## config.mk

```make
export PLATFORM = ihp-sg13g2
export DESIGN_NAME = mem_access_unit
export DESIGN_NICKNAME = d
export VERILOG_FILES = /design/src/rtl/mem_access_unit_pkg.sv /design/src/rtl/mem_load_align.sv /design/src/rtl/mem_access_unit.sv
export SDC_FILE = /design/constraint.sdc
export NUM_CORES = 1
export LEC_CHECK = 0
export BUFFER_PORTS_ARGS = -buffer_cell sg13g2_buf_4
export CAP_MARGIN = 40
export CORE_AREA = 25 25 182 185
export CTS_BUF_LIST = sg13g2_buf_4 sg13g2_buf_8 sg13g2_buf_16
export DETAILED_ROUTE_END_ITERATION = 10
export DIE_AREA = 0 0 207 210
export PLACE_DENSITY = 0.85
export SLEW_MARGIN = 15
export SYNTH_ARGS = -nofsm -noshare
export SYNTH_HDL_FRONTEND = slang
export SYNTH_SLANG_ARGS = --single-unit
```

## constraint.sdc

```tcl
create_clock -name clk -period 7.98 [get_ports clk]
set_input_delay 1.596 -clock clk [delete_from_list [all_inputs] [get_ports clk]]
set_output_delay 1.596 -clock clk [all_outputs]
set_load 0.005 [all_outputs]
```

## src/rtl/mem_access_unit_pkg.sv

```systemverilog
// Shared definitions for the data-memory stage: state encoding, access size,
// byte-enable constants and the byte-lane decode helper.
package mem_access_unit_pkg;

  localparam int REG_ADDR_WIDTH_DEFAULT = 4;

  localparam logic [3:0] BE_NONE = 4'b0000;
  localparam logic [3:0] BE_WORD = 4'b1111;

  typedef enum logic {
    IDLE = 1'b0,
    WAIT = 1'b1
  } mau_state_t;

  typedef enum logic {
    SIZE_WORD = 1'b0,
    SIZE_BYTE = 1'b1
  } access_size_t;

  // One-hot byte enable for the lane selected by the low address bits.
  function automatic logic [3:0] byte_lane_be(input logic [1:0] offset);
    return 4'b0001 << offset;
  endfunction

endpackage

```

## src/rtl/mem_load_align.sv

```systemverilog
// Load-path formatter: byte loads pick one lane and zero-extend it, word loads
// rotate the returned word so an unaligned address behaves like ARMv4.
module mem_load_align
  import mem_access_unit_pkg::*;
(
  input  logic [31:0]  rdata,
  input  logic [1:0]   offset,
  input  access_size_t size,
  output logic [31:0]  load_data
);

  // Select a lane or rotate the word depending on the access size.
  always_comb begin
    load_data = 32'h0;
    if (size == SIZE_BYTE) begin
      case (offset)
        2'd0: load_data = {24'h0, rdata[7:0]};
        2'd1: load_data = {24'h0, rdata[15:8]};
        2'd2: load_data = {24'h0, rdata[23:16]};
        2'd3: load_data = {24'h0, rdata[31:24]};
        default: load_data = 32'h0;
      endcase
    end else begin
      case (offset)
        2'd0: load_data = rdata;
        2'd1: load_data = {rdata[7:0], rdata[31:8]};
        2'd2: load_data = {rdata[15:0], rdata[31:16]};
        2'd3: load_data = {rdata[23:0], rdata[31:24]};
        default: load_data = rdata;
      endcase
    end
  end

endmodule

```

## src/rtl/mem_access_unit.sv

```systemverilog
// Data-memory stage: turns load/store control into a req/ack transaction,
// stalls upstream while it is outstanding, aborts it through a watchdog, and
// registers control, result and formatted load data for mem_wb_reg.
module mem_access_unit
  import mem_access_unit_pkg::*;
#(
  parameter int REG_ADDR_WIDTH = REG_ADDR_WIDTH_DEFAULT,
  parameter int TIMEOUT_CYCLES = 15,
  parameter int TIMEOUT_WIDTH  = 4
) (
  input  logic                      clk,
  input  logic                      reset,
  input  logic                      valid_in,
  input  logic                      reg_write_enable_in,
  input  logic                      mem_write_enable_in,
  input  logic                      mem_to_reg_select_in,
  input  logic                      byte_access_in,
  input  logic [31:0]               alu_result_in,
  input  logic [31:0]               store_data_in,
  input  logic [REG_ADDR_WIDTH-1:0] rd_in,
  output logic                      stall_out,
  output logic                      dmem_req,
  output logic                      dmem_we,
  output logic [31:0]               dmem_addr,
  output logic [31:0]               dmem_wdata,
  output logic [3:0]                dmem_be,
  input  logic                      dmem_ack,
  input  logic [31:0]               dmem_rdata,
  output logic                      valid_out,
  output logic                      reg_write_enable_out,
  output logic                      mem_to_reg_select_out,
  output logic [REG_ADDR_WIDTH-1:0] rd_out,
  output logic [31:0]               alu_result_out,
  output logic [31:0]               load_data_out,
  output logic                      mem_fault_out
);

  localparam logic [TIMEOUT_WIDTH-1:0] TIMEOUT_LIMIT = TIMEOUT_WIDTH'(TIMEOUT_CYCLES);

  mau_state_t                 state;
  logic [TIMEOUT_WIDTH-1:0]   wd_cnt;

  logic                       hold_reg_write;
  logic                       hold_is_load;
  logic [REG_ADDR_WIDTH-1:0]  hold_rd;
  logic [31:0]                hold_alu_result;
  logic [1:0]                 hold_offset;
  access_size_t               hold_size;

  logic                       mem_op;
  logic                       is_store;
  logic                       ack_seen;
  logic                       timeout_hit;
  access_size_t               cap_size;
  logic [3:0]                 cap_be;
  logic [31:0]                cap_wdata;
  logic [31:0]                aligned_data;

  assign mem_op      = valid_in & (mem_write_enable_in | mem_to_reg_select_in);
  assign is_store    = mem_write_enable_in;
  assign ack_seen    = dmem_req & dmem_ack;
  assign timeout_hit = (wd_cnt == TIMEOUT_LIMIT);
  assign cap_size    = byte_access_in ? SIZE_BYTE : SIZE_WORD;

  // Upstream holds while a request is about to start or is still waiting;
  // the ack cycle and the abort cycle let the pipeline advance.
  always_comb begin
    stall_out = 1'b0;
    if (!reset) begin
      if (state == IDLE) begin
        stall_out = mem_op;
      end else begin
        stall_out = ~ack_seen & ~timeout_hit;
      end
    end
  end

  // Store lane placement and byte enables for the request being captured.
  always_comb begin
    cap_be    = BE_WORD;
    cap_wdata = 32'h0;
    if (cap_size == SIZE_BYTE) begin
      cap_be = byte_lane_be(alu_result_in[1:0]);
    end
    if (is_store) begin
      cap_wdata = (cap_size == SIZE_BYTE) ? {4{store_data_in[7:0]}} : store_data_in;
    end
  end

  mem_load_align u_load_align (
    .rdata     (dmem_rdata),
    .offset    (hold_offset),
    .size      (hold_size),
    .load_data (aligned_data)
  );

  // Transaction state machine, watchdog and registered stage outputs.
  always_ff @(posedge clk or posedge reset) begin
    if (reset) begin
      state                 <= IDLE;
      wd_cnt                <= '0;
      dmem_req              <= 1'b0;
      dmem_we               <= 1'b0;
      dmem_addr             <= 32'h0;
      dmem_wdata            <= 32'h0;
      dmem_be               <= BE_NONE;
      hold_reg_write        <= 1'b0;
      hold_is_load          <= 1'b0;
      hold_rd               <= '0;
      hold_alu_result       <= 32'h0;
      hold_offset           <= 2'b00;
      hold_size             <= SIZE_WORD;
      valid_out             <= 1'b0;
      reg_write_enable_out  <= 1'b0;
      mem_to_reg_select_out <= 1'b0;
      rd_out                <= '0;
      alu_result_out        <= 32'h0;
      load_data_out         <= 32'h0;
      mem_fault_out         <= 1'b0;
    end else begin
      mem_fault_out <= 1'b0;
      case (state)
        IDLE: begin
          if (mem_op) begin
            state                 <= WAIT;
            wd_cnt                <= TIMEOUT_WIDTH'(1);
            dmem_req              <= 1'b1;
            dmem_we               <= is_store;
            dmem_addr             <= {alu_result_in[31:2], 2'b00};
            dmem_wdata            <= cap_wdata;
            dmem_be               <= cap_be;
            hold_reg_write        <= reg_write_enable_in;
            hold_is_load          <= mem_to_reg_select_in & ~is_store;
            hold_rd               <= rd_in;
            hold_alu_result       <= alu_result_in;
            hold_offset           <= alu_result_in[1:0];
            hold_size             <= cap_size;
            valid_out             <= 1'b0;
            reg_write_enable_out  <= 1'b0;
            mem_to_reg_select_out <= 1'b0;
            rd_out                <= '0;
            alu_result_out        <= 32'h0;
            load_data_out         <= 32'h0;
          end else begin
            valid_out             <= valid_in;
            reg_write_enable_out  <= valid_in & reg_write_enable_in;
            mem_to_reg_select_out <= valid_in & mem_to_reg_select_in;
            rd_out                <= valid_in ? rd_in : '0;
            alu_result_out        <= valid_in ? alu_result_in : 32'h0;
            load_data_out         <= 32'h0;
          end
        end
        WAIT: begin
          if (ack_seen) begin
            state                 <= IDLE;
            wd_cnt                <= '0;
            dmem_req              <= 1'b0;
            valid_out             <= 1'b1;
            reg_write_enable_out  <= hold_reg_write;
            mem_to_reg_select_out <= hold_is_load;
            rd_out                <= hold_rd;
            alu_result_out        <= hold_alu_result;
            load_data_out         <= hold_is_load ? aligned_data : 32'h0;
          end else if (timeout_hit) begin
            state                 <= IDLE;
            wd_cnt                <= '0;
            dmem_req              <= 1'b0;
            mem_fault_out         <= 1'b1;
            valid_out             <= 1'b0;
            reg_write_enable_out  <= 1'b0;
            mem_to_reg_select_out <= 1'b0;
            rd_out                <= '0;
            alu_result_out        <= 32'h0;
            load_data_out         <= 32'h0;
          end else begin
            wd_cnt <= wd_cnt + 1'b1;
          end
        end
        default: state <= IDLE;
      endcase
    end
  end

endmodule

```

# [After elaboration in Yosys (flattened, before gate mapping)]
# Index checks and enable logic that the tools add are counted.
[classes] add_sub_neg=1 eq_ne=6 shift=1 n_mux=46 bitwise=11 n_reduce_logical=3
[op_table] operator="$mux W32" count=9
[op_table] operator="$pmux W32 S4" count=2
[op_table] operator="$pmux W32 S2" count=2
[op_table] operator="$mux W4" count=8
[op_table] operator="$mux W1" count=18
[op_table] operator="$pmux W4 S2" count=2
[op_table] operator="$pmux W1 S2" count=5
[op_table] operator="$and A1 B1 Y1" count=6
[op_table] operator="$add A4 B1 Y4 const B" count=1
[op_table] operator="$eq A2 B2 Y1 const B" count=2
[op_table] operator="$eq A4 B4 Y1 const B" count=1
[op_table] operator="$not A1 Y1" count=4
[op_table] operator="$reduce_and A2 Y1" count=2
[op_table] operator="$shl A1 B2 Y4 const A" count=1
[op_table] operator="$ne A3 B1 Y1 const B" count=1
[op_table] operator="$eq A2 B1 Y1 const B" count=1
[op_table] operator="$logic_not A2 Y1" count=1
[op_table] operator="$ne A2 B2 Y1 const B" count=1
[op_table] operator="$or A1 B1 Y1" count=1
[totals] register_bits=186 in_bits=108 out_inout_bits=143 wordCells=88

# [Depth between registers and ports, before layout]
# Gate-level depths: netlist of the first run.
[depth] word_depth=6 mapped_depth=8

# [Modules after synthesis]
# Synthesis of the first run repeated with hierarchy kept, for this count alone.
[hier_totals] hier_cells=775 area_unflattened_um2=14830.9
[modules_own_cells] mod="mem_access_unit" instances=1 cells_per_inst=708 area_each_um2=13105.4 seq_area_each_um2=7544.3
[modules_own_cells] mod="mem_load_align" instances=1 cells_per_inst=67 area_each_um2=1725.5 seq_area_each_um2=0.0

# [Least setup slack after synthesis of the first run]
# Ideal clock, no wire load.
[synth_timing] path_type="input port to output port" from="in dmem_ack" to="out stall_out" t_arrival_ns=2.180 t_required_ns=6.384 path_slack_ns=4.204 path_stages=7 path_buffers=3 path_cell_list="nand2_1 > and2_1 > buf_2 > nand2_1 > buf_8 > buf_8 > a21oi_1"
[synth_between] elab_chain_len=5
[synth_lines] item="from (decl)" line="mem_access_unit.sv:27" rtl="input logic dmem_ack,"
[synth_lines] item="$and A1 B1 Y1" line="mem_access_unit.sv:61" rtl="assign ack_seen = dmem_req & dmem_ack;"
[synth_lines] item="$not A1 Y1" line="mem_access_unit.sv:73" rtl="stall_out = ~ack_seen & ~timeout_hit;"
[synth_lines] item="$and A1 B1 Y1" line="mem_access_unit.sv:73"
[synth_lines] item="$mux W1" line="mem_access_unit.sv:70" rtl="if (state == IDLE) begin"
[synth_lines] item="$mux W1" line="mem_access_unit.sv:69" rtl="if (!reset) begin"
[synth_lines] item="to (decl)" line="mem_access_unit.sv:21" rtl="output logic stall_out,"
# No other way between the ends.

# [Worst setup path after layout of the first run]
# Same ends and word-level chain as after synthesis.

==> impl_metrics.tcl, run 1 <==
set metrics [dict create \
    yosysSeqAreaShare_pct 54.8 \
    tns_ns 0 \
    cp_cell_sequence "buf_4, nand2_1, and2_1, nand2_1, a21oi_1, buf_4" \
    drv_fanout 1 \
    final_nets 1170 \
    vias_per_cell 6.11 \
    dpl.hpwl_um 26700 \
    cpLargestDelayFamily "simple AND/OR/NAND/NOR gates" \
    cp_num_buf_inv 2 \
    rsz0062_at_grt "no" \
    violations "fanout limit" \
    grt_usage_pct 10.6 \
    cts_max_level 5 \
    maxSlewViolCount 0 \
    clkLatencyLatePin_ns 0.38 \
    tap-cell-count 0 \
    status "complete, but fails checks" \
    drt-pass1-iter-count 5 \
    vias 6514 \
    ir_drop_v 0.00254 \
    wl_metal3_um 15500 \
    hold_buffers 0 \
    grt_pass1_wl_um 51300 \
    wire_per_inst_um 33.0 \
    dp_cells 1011 \
    areaGrowthSynthToFinish_pct 34.6 \
    netlist_instances 760 \
    cp_slowest_cell "nand2_1" \
    grt_pass1_vias 6568 \
    dr_wl_metal4_um 1390 \
    crit_path_start_kind "input pin" \
    fp.dieH_um 210 \
    cts_tree "built" \
    hold_path.class "flip-flop to flip-flop" \
    clkTransAtPathRegs_ns 0.02 \
    cp-end-kind "output pin" \
    cts.sinks 154 \
    hp-start "dmem_wdata[23]" \
    finalPower_w 0.00334 \
    crit_arrival_ns 2.50 \
    cts_setup_buffers 0 \
    period_share_pct 51.3 \
    reg2reg_setup_slack_ns 5.70 \
    r2r_start "wd_cnt[0]" \
    worstPathMaxFanout 8 \
    power.density_mw_per_mm2 180 \
    postCtsResizedCells 0 \
    synth_seq_cells 154 \
    path_class "input pin to output pin" \
    finalWirelength_um 35200 \
    leakage_nw 542 \
    boundaryPins 251 \
    start_util_pct 56.7 \
    dr.first_iter.drc_count 459 \
    critPathRequiredTime_ns 6.38 \
    period_needed_ns 4.09 \
    hold_violations 0 \
    syn_area_per_cell_um2 18.1 \
    max_freq_mhz 244 \
    startpoint "dmem_ack" \
    wirelength_metal2_um 18300 \
    cts-root-buf "buf_8" \
    slew_headroom_pct 84.5 \
    fin_cells 1066 \
    rows 41 \
    cts_buffer_depth 3 \
    setup_viol 0 \
    n_antenna_cell 0 \
    core-area_mm2 0.0243 \
    overflow 0 \
    antenna_found_initial 0 \
    clock_skew_ns 0.0251 \
    gp_congestion 0.590 \
    dieWidth_um 207 \
    ys_types 24 \
    critPathMaxStageDelay_ns 0.28 \
    ant_nets 0 \
    ys.warnings.count 1 \
    io_buffers 248 \
    cts-buffers-inserted 49 \
    drcViolationCount 0 \
    tightest_slew_ns 0.388 \
    die_area_mm2 0.0435 \
    fillers 939 \
    synth_area_mm2 0.0138 \
    grt_max_degree 17 \
    max-cap-violations 0 \
    post_route_cells_drive_above_1_share_pct 28.2 \
]
registers in the layout, indices dropped and copies added (netlist names), 4 cells and up:
signal / flops
alu_result_out: 32
dmem_be: 4
wd_cnt: 4
rd_out: 4
dmem_wdata: 32
hold_alu_result: 32
hold_rd: 4
load_data_out: 32
final timing paths:
check                               endpoint  cells after the start
setup / recovery                   stall_out                      6
hold / removal                dmem_wdata[23]                      2
setup reg to reg           load_data_out[16]                      8
hold reg to reg               dmem_wdata[23]                      2
max in group asynchronous  alu_result_out[5]                      8
min in group asynchronous      dmem_wdata[5]                      2
cell usage after synthesis:
cell type	instances	area share, %
nand4_1	2	0.16
a21oi_1	16	1.1
a21o_1	12	1.1
xnor2_1	1	0.11
or2_1	1	0.066
nand2_2	1	0.079
a22oi_1	39	3.1
mux2_1	97	13
nand2b_1	10	0.66
buf_1	43	2.3
nand3_1	34	2.2
and2_1	3	0.20
inv_1	124	4.9
tielo	1	0.053
buf_2	17	1.1
dfrbpq_1	154	55
nor2_1	4	0.21
nor2_2	1	0.079
nor2b_2	2	0.18
o21ai_1	123	8.1
nand2_1	48	2.5
buf_4	6	0.63
nand3b_1	1	0.092
buf_8	20	3.4
layout by cell type (no fill, tap or decap), drive strengths merged, types with 12 or more instances in the layout:
cell type / instances
a22oi: 39
o21ai: 123
a21o: 12
mux2: 97
buf: 385
dfrbpq: 154
nand3: 34
a21oi: 16
inv: 130
nand2: 49
stage by stage:
step	hold WS, ns	util (%)	instance area [µm²]	worst slack (ns)
finish	0.298	76.4	18500	3.89
global placement	0.279	70.0	17000	3.96
detailed placement	0.293	70.0	17000	3.95
global route	0.311	76.4	18500	3.83
CTS	0.300	76.4	18500	3.92
floorplan	0.263	-	13800	3.55
layout make-up:
type / instances / area (µm²) / area share, %
clock buffers: 49 / 1500 / 8.12
clock inverters: 6 / 32.7 / 0.176
inverters: 124 / 675 / 3.65
multi-input cells: 395 / 4510 / 24.3
flip-flops and latches: 154 / 7540 / 40.7
tie cells: 2 / 14.5 / 0.0784
repair buffers: 336 / 4240 / 22.9
worst register-to-register path: cells and delay by family (launching register included):
family                 cells  stage delay (ns)
flip-flops                 1             0.25
buffers and inverters      5             1.12
AO/OA/AOI/OAI              1             0.10
AND/OR/NAND/NOR            2             0.72
per-layer routing:
layer	up-vias	global-route usage [%]	share of wire [%]
Metal5	-	0	0.020
Metal4	2	0.0797	3.9
Metal3	244	16.5	44
Metal2	3045	26.9	52
Metal1	3223	-	-
where the power goes:
part	total (W)	switching, W	internal (W)
clock	0.000857	0.000260	0.000596
combinational	0.000908	0.000397	0.000511
sequential	0.00157	0.000130	0.00144
total	0.00334	0.000787	0.00255
logic make-up (layout without fill, tap and decap cells):
| group | Yosys count | in the layout | synth area share, % |
|---|---|---|---|
| buffers and inverters | 210 | 515 | 12.4 |
| AO/OA/AOI/OAI | 190 | 190 | 13.3 |
| flip-flops | 154 | 154 | 54.8 |
| AND/OR/NAND/NOR | 107 | 107 | 6.50 |
| multiplexers | 97 | 97 | 12.8 |
| other | 1 | 2 | 0.0528 |
| XOR/XNOR | 1 | 1 | 0.106 |
No activity file was read; power rests on OpenSTA's default activity.
==> run 2: changes to the inputs <==
--- a/config.mk
+++ b/config.mk
@@ -7,11 +7,11 @@
 export LEC_CHECK = 0
 export BUFFER_PORTS_ARGS = -buffer_cell sg13g2_buf_4
 export CAP_MARGIN = 40
-export CORE_AREA = 25 25 182 185
+export CORE_AREA = 25 25 196 199
 export CTS_BUF_LIST = sg13g2_buf_4 sg13g2_buf_8 sg13g2_buf_16
 export DETAILED_ROUTE_END_ITERATION = 10
-export DIE_AREA = 0 0 207 210
-export PLACE_DENSITY = 0.85
+export DIE_AREA = 0 0 221 224
+export PLACE_DENSITY = 0.76
 export SLEW_MARGIN = 15
 export SYNTH_ARGS = -nofsm -noshare
 export SYNTH_HDL_FRONTEND = slang
==> constraint.sdc (replaced) <==
create_clock -name clk -period 3.7 [get_ports clk]
set_input_delay 0.74 -clock clk [delete_from_list [all_inputs] [get_ports clk]]
set_output_delay 0.74 -clock clk [all_outputs]
set_load 0.005 [all_outputs]
==> impl_metrics.tcl, run 2 (same netlist as run 1, synthesis figures left out) <==
set metrics [dict create \
    start_util_pct 47.5 \
    fp.dieH_um 224 \
    critPathMaxStageDelay_ns 0.23 \
    hp-start "dmem_wdata[2]" \
    clock_skew_ns 0.0246 \
    cpLargestDelayFamily "simple AND/OR/NAND/NOR gates" \
    startpoint "dmem_ack" \
    cts_setup_buffers 0 \
    dpl.hpwl_um 27100 \
    power_frac_clock_pct 25.9 \
    cp_num_buf_inv 2 \
    fillers 1404 \
    max-cap-violations 0 \
    dpl-instance-area_mm2 0.0170 \
    dr.first_iter.drc_count 311 \
    areaGrowthSynthToFinish_pct 34.6 \
    postCtsResizedCells 0 \
    antenna_found_initial 0 \
    hold_path.class "flip-flop to flip-flop" \
    drv_fanout 1 \
    cts_max_level 5 \
    critPathRequiredTime_ns 2.96 \
    finalPower_w 0.00713 \
    leakage_nw 820 \
    pwr-share-comb_pct 26.7 \
    dieWidth_um 221 \
    period_share_pct 61.8 \
    die_area_mm2 0.0495 \
    n_antenna_cell 0 \
    period_needed_ns 2.29 \
    grt_pass1_vias 6454 \
    core-area_mm2 0.0290 \
    multiInputGateArea_mm2 0.00451 \
    post_route_cells_drive_above_1_share_pct 28.2 \
    tns_ns 0 \
    finalWirelength_um 33400 \
    wl_metal3_um 14500 \
    boundaryPins 251 \
    vias 6218 \
    tightest_slew_ns 0.285 \
    sw_frac_of_total_pct 23.0 \
    cts_tree "built" \
    wire_per_inst_um 31.3 \
    rsz0062_at_grt "no" \
    register_area_mm2 0.00754 \
    worstPathMaxFanout 8 \
    slew_headroom_pct 88.6 \
    holdWs_ns 0.295 \
    design_area_mm2 0.0185 \
    grt_usage_pct 8.93 \
    vias_per_cell 5.83 \
    final_cell_mix "248 x buf_4, 154 x dfrbpq_1, 130 x inv_1, 123 x o21ai_1, 97 x mux2_1" \
    cts.sinks 154 \
    cts-root-buf "buf_8" \
    clkLatencyLatePin_ns 0.39 \
    crit_path_start_kind "input pin" \
    io_buffers 248 \
    maxSlewViolCount 0 \
    cp-end-kind "output pin" \
    max_freq_mhz 437 \
    gp_congestion 0.568 \
    status "complete, but fails checks" \
    dr_wl_metal4_um 822 \
    cts-buffers-inserted 49 \
    overflow 0 \
    violations "fanout limit" \
    cp_slowest_cell "nand2_1" \
    fin_util_pct 63.9 \
    r2r_start "wd_cnt[0]" \
    rows 45 \
    cp_cell_sequence "buf_4, nand2_1, and2_1, nand2_1, a21oi_1, buf_4" \
    hold_violations 0 \
    drcViolationCount 0 \
    final_nets 1171 \
    tap-cell-count 0 \
    wirelength_metal2_um 18000 \
    power.internal_w 0.00549 \
    path_class "input pin to output pin" \
    p_switching_w 0.00164 \
    ant_nets 0 \
    drt-pass1-iter-count 4 \
    ir_drop_v 0.00445 \
    setup_viol 0 \
    grt_pass1_wl_um 49200 \
    power.density_mw_per_mm2 385 \
    clkTransAtPathRegs_ns 0.02 \
    crit_arrival_ns 1.55 \
    seqPwrFrac_pct 47.4 \
    cts_buffer_depth 3 \
    grt_max_degree 17 \
    layout_commonest_cell "buf_4" \
    hold_buffers 0 \
]
==> run 2: changes by cell type in the layout (fill, tap and decap cells not counted) <==
cell,change
buf_1,+1
==> run 2: path summary, 6_finish.rpt <==
| path | to | slack (ns) | depth (start not counted) |
|---|---|---|---|
| max | stall_out | 1.41 | 6 |
| min | dmem_wdata[2] | 0.29 | 2 |
| max reg2reg | load_data_out[10] | 1.78 | 8 |
| min reg2reg | dmem_wdata[2] | 0.29 | 2 |
| max in group asynchronous | alu_result_out[8] | 2.12 | 6 |
| min in group asynchronous | load_data_out[8] | 0.69 | 2 |
==> run 2: per-stage QoR <==
| stage | cells | worst slack [ns] |
|---|---|---|
| global placement | 1012 | 1.37 |
| global route | 1067 | 1.31 |
| detailed placement | 1012 | 1.27 |
| floorplan | 761 | 0.129 |
| finish | 1067 | 1.41 |
| CTS | 1067 | 1.40 |
==> run 2: cell type report <==
type,instances,area share (%)
flip-flops and latches,154,40.7
tie cells,2,0.0784
clock inverters,6,0.176
inverters,124,3.64
multi-input cells,395,24.3
clock buffers,49,8.12
repair buffers,337,22.9
==> run 2: per-layer routing <==
layer   up-vias  GRT usage, %  share of wire (%)
Metal1     3221             -                  -
Metal2     2887          22.6                 54
Metal3      110          13.8                 44
Metal4        0         0.131                2.5
Metal5        -             0                  0
==> run 2: power by group through the flow <==
stage	clock network, W	registers, W	logic [W]
3_3_place_gp	0	0.00339	0.00189
2_1_floorplan	0	0.00332	0.00114
3_5_place_dp	0	0.00339	0.00193
6_report	0.00185	0.00338	0.00190
4_1_cts	0.00186	0.00339	0.00193
5_1_grt	0.00194	0.00343	0.00208
==> run 2: worst register-to-register path, stage by stage (launching register included) <==
cell      delay [ns]
dfrbpq_1        0.24
nand4_1         0.28
nand2_1         0.27
buf_1           0.18
buf_1           0.18
buf_1           0.20
buf_1           0.18
buf_1           0.20
o21ai_1         0.09
==> run 3: changes to the inputs <==
--- a/config.mk
+++ b/config.mk
@@ -7,11 +7,11 @@
 export LEC_CHECK = 0
 export BUFFER_PORTS_ARGS = -buffer_cell sg13g2_buf_4
 export CAP_MARGIN = 40
-export CORE_AREA = 25 25 196 199
+export CORE_AREA = 25 25 188 191
 export CTS_BUF_LIST = sg13g2_buf_4 sg13g2_buf_8 sg13g2_buf_16
 export DETAILED_ROUTE_END_ITERATION = 10
-export DIE_AREA = 0 0 221 224
-export PLACE_DENSITY = 0.76
+export DIE_AREA = 0 0 213 216
+export PLACE_DENSITY = 0.79
 export SLEW_MARGIN = 15
 export SYNTH_ARGS = -nofsm -noshare
 export SYNTH_HDL_FRONTEND = slang
==> constraint.sdc (replaced) <==
create_clock -name clk -period 2.2 [get_ports clk]
set_input_delay 0.44 -clock clk [delete_from_list [all_inputs] [get_ports clk]]
set_output_delay 0.44 -clock clk [all_outputs]
set_load 0.005 [all_outputs]
==> impl_metrics.tcl, run 3 (same netlist as run 1, synthesis figures left out) <==
set metrics [dict create \
    period_needed_ns 1.72 \
    tns_ns 0 \
    vias 6188 \
    cts_max_level 5 \
    dr_wl_metal4_um 464 \
    post_route_cells_drive_above_1_share_pct 28.7 \
    clkLatencyLatePin_ns 0.37 \
    maxSlewViolCount 0 \
    fp.dieH_um 216 \
    status "complete, but fails checks" \
    tap-cell-count 0 \
    cp_num_buf_inv 2 \
    ant_nets 0 \
    max-cap-violations 0 \
    rows 43 \
    cts_buffer_depth 3 \
    io_buffers 248 \
    grt_usage_pct 9.43 \
    crit_arrival_ns 1.28 \
    clock_skew_ns 0.00681 \
    dr.first_iter.drc_count 320 \
    tightest_slew_ns 0.456 \
    antenna_found_initial 0 \
    hold_violations 0 \
    power.density_mw_per_mm2 646 \
    cts.sinks 154 \
    gp_congestion 0.576 \
    final_cell_mix "249 x buf_4, 154 x dfrbpq_1, 129 x inv_1, 123 x o21ai_1, 97 x mux2_1" \
    wirelength_metal2_um 18000 \
    cts-buffers-inserted 49 \
    vias_per_cell 5.79 \
    drt-pass1-iter-count 4 \
    start_util_pct 52.2 \
    critPathMaxStageDelay_ns 0.19 \
    cpLargestDelayFamily "simple AND/OR/NAND/NOR gates" \
    cp_cell_sequence "buf_1, and2_1, nand2_1, a21oi_1, buf_4" \
    overflow 0 \
    cp_slowest_cell "and2_1" \
    cts_setup_buffers 0 \
    finalPower_w 0.0120 \
    areaGrowthSynthToFinish_pct 34.8 \
    slew_headroom_pct 81.8 \
    dpl.hpwl_um 26700 \
    max_freq_mhz 583 \
    cts-root-buf "buf_8" \
    drcViolationCount 0 \
    hold_path.class "input pin to flip-flop" \
    worstPathMaxFanout 8 \
    ir_drop_v 0.00562 \
    wire_per_inst_um 31.0 \
    cp-end-kind "output pin" \
    cts_tree "built" \
    grt_max_degree 17 \
    violations "fanout limit" \
    grt_pass1_vias 6379 \
    finalWirelength_um 33100 \
    path_class "flip-flop to output pin" \
    crit_path_start_kind "flip-flop" \
    final_nets 1172 \
    setup_viol 0 \
    layout_commonest_cell "buf_4" \
    n_antenna_cell 0 \
    grt_pass1_wl_um 48700 \
    hold_buffers 0 \
    core-area_mm2 0.0264 \
    leakage_nw 668 \
    rsz0062_at_grt "no" \
    dieWidth_um 213 \
    period_share_pct 78.0 \
    drv_fanout 1 \
    die_area_mm2 0.0460 \
    boundaryPins 251 \
    critPathRequiredTime_ns 1.76 \
    clkTransAtPathRegs_ns 0.02 \
    wl_metal3_um 14600 \
    postCtsResizedCells 0 \
    fillers 1143 \
]
## run 3: cell count changes in the layout (fill, tap and decap cells not counted)
cell | previous run | this run
buf_1 | 89 | 86
buf_2 | 0 | 3
buf_4 | 248 | 249
inv_1 | 130 | 129
inv_2 | 0 | 1
## run 3: path summary, 6_finish.rpt
| kind | cells after the start | from | endpoint | slack (ns) |
|---|---|---|---|---|
| max in group asynchronous | 5 | reset | load_data_out[25] | 1.15 |
| min in group asynchronous | 3 | reset | load_data_out[10] | 0.50 |
| worst min register to register | 2 | hold_is_load | hold_is_load | 0.28 |
| worst max-delay path | 5 | state | stall_out | 0.48 |
| worst max register to register | 6 | wd_cnt[0] | alu_result_out[5] | 0.73 |
| worst min-delay path | 3 | store_data_in[7] | dmem_wdata[7] | 0.25 |
## run 3: area by class of cell
type	count	area, µm²	area share, %
flip-flops and latches	154	7540	40.7
multi-input cells	395	4510	24.3
repair buffers	338	4270	23.0
clock buffers	49	1500	8.11
inverters	124	677	3.65
clock inverters	6	32.7	0.176
tie cells	2	14.5	0.0783
## run 3: metrics by stage
stage               cell area, µm²  util, %  hold slack, ns  cells  worst slack [ns]
global route                 18500     70.3           0.219   1068             0.381
finish                       18500     70.3           0.246   1068             0.484
floorplan                    13800        -           0.263    761             0.215
detailed placement           17000     64.5           0.277   1013             0.591
CTS                          18500     70.3           0.228   1068             0.482
global placement             17000     64.5           0.272   1013             0.597
## run 3: routing by layer
metal | vias up | GRT usage, % | part of all wire (%)
Metal1 | 3236 | - | -
Metal2 | 2857 | 23.8 | 54
Metal3 | 92 | 14.8 | 44
Metal4 | 3 | 0 | 1.4
Metal5 | - | 0 | 0.054
## run 3: where the power goes
part / internal [W] / switching, W
sequential: 0.00523 / 0.000457
combinational: 0.00186 / 0.00135
clock: 0.00216 / 0.000932
## run 3: worst reg2reg max path, stage delays in order, from the launching register on
cell      delay, ns
dfrbpq_1       0.24
nand4_1        0.30
nand2_1        0.16
buf_2          0.17
buf_1          0.17
buf_1          0.22
o21ai_1        0.10
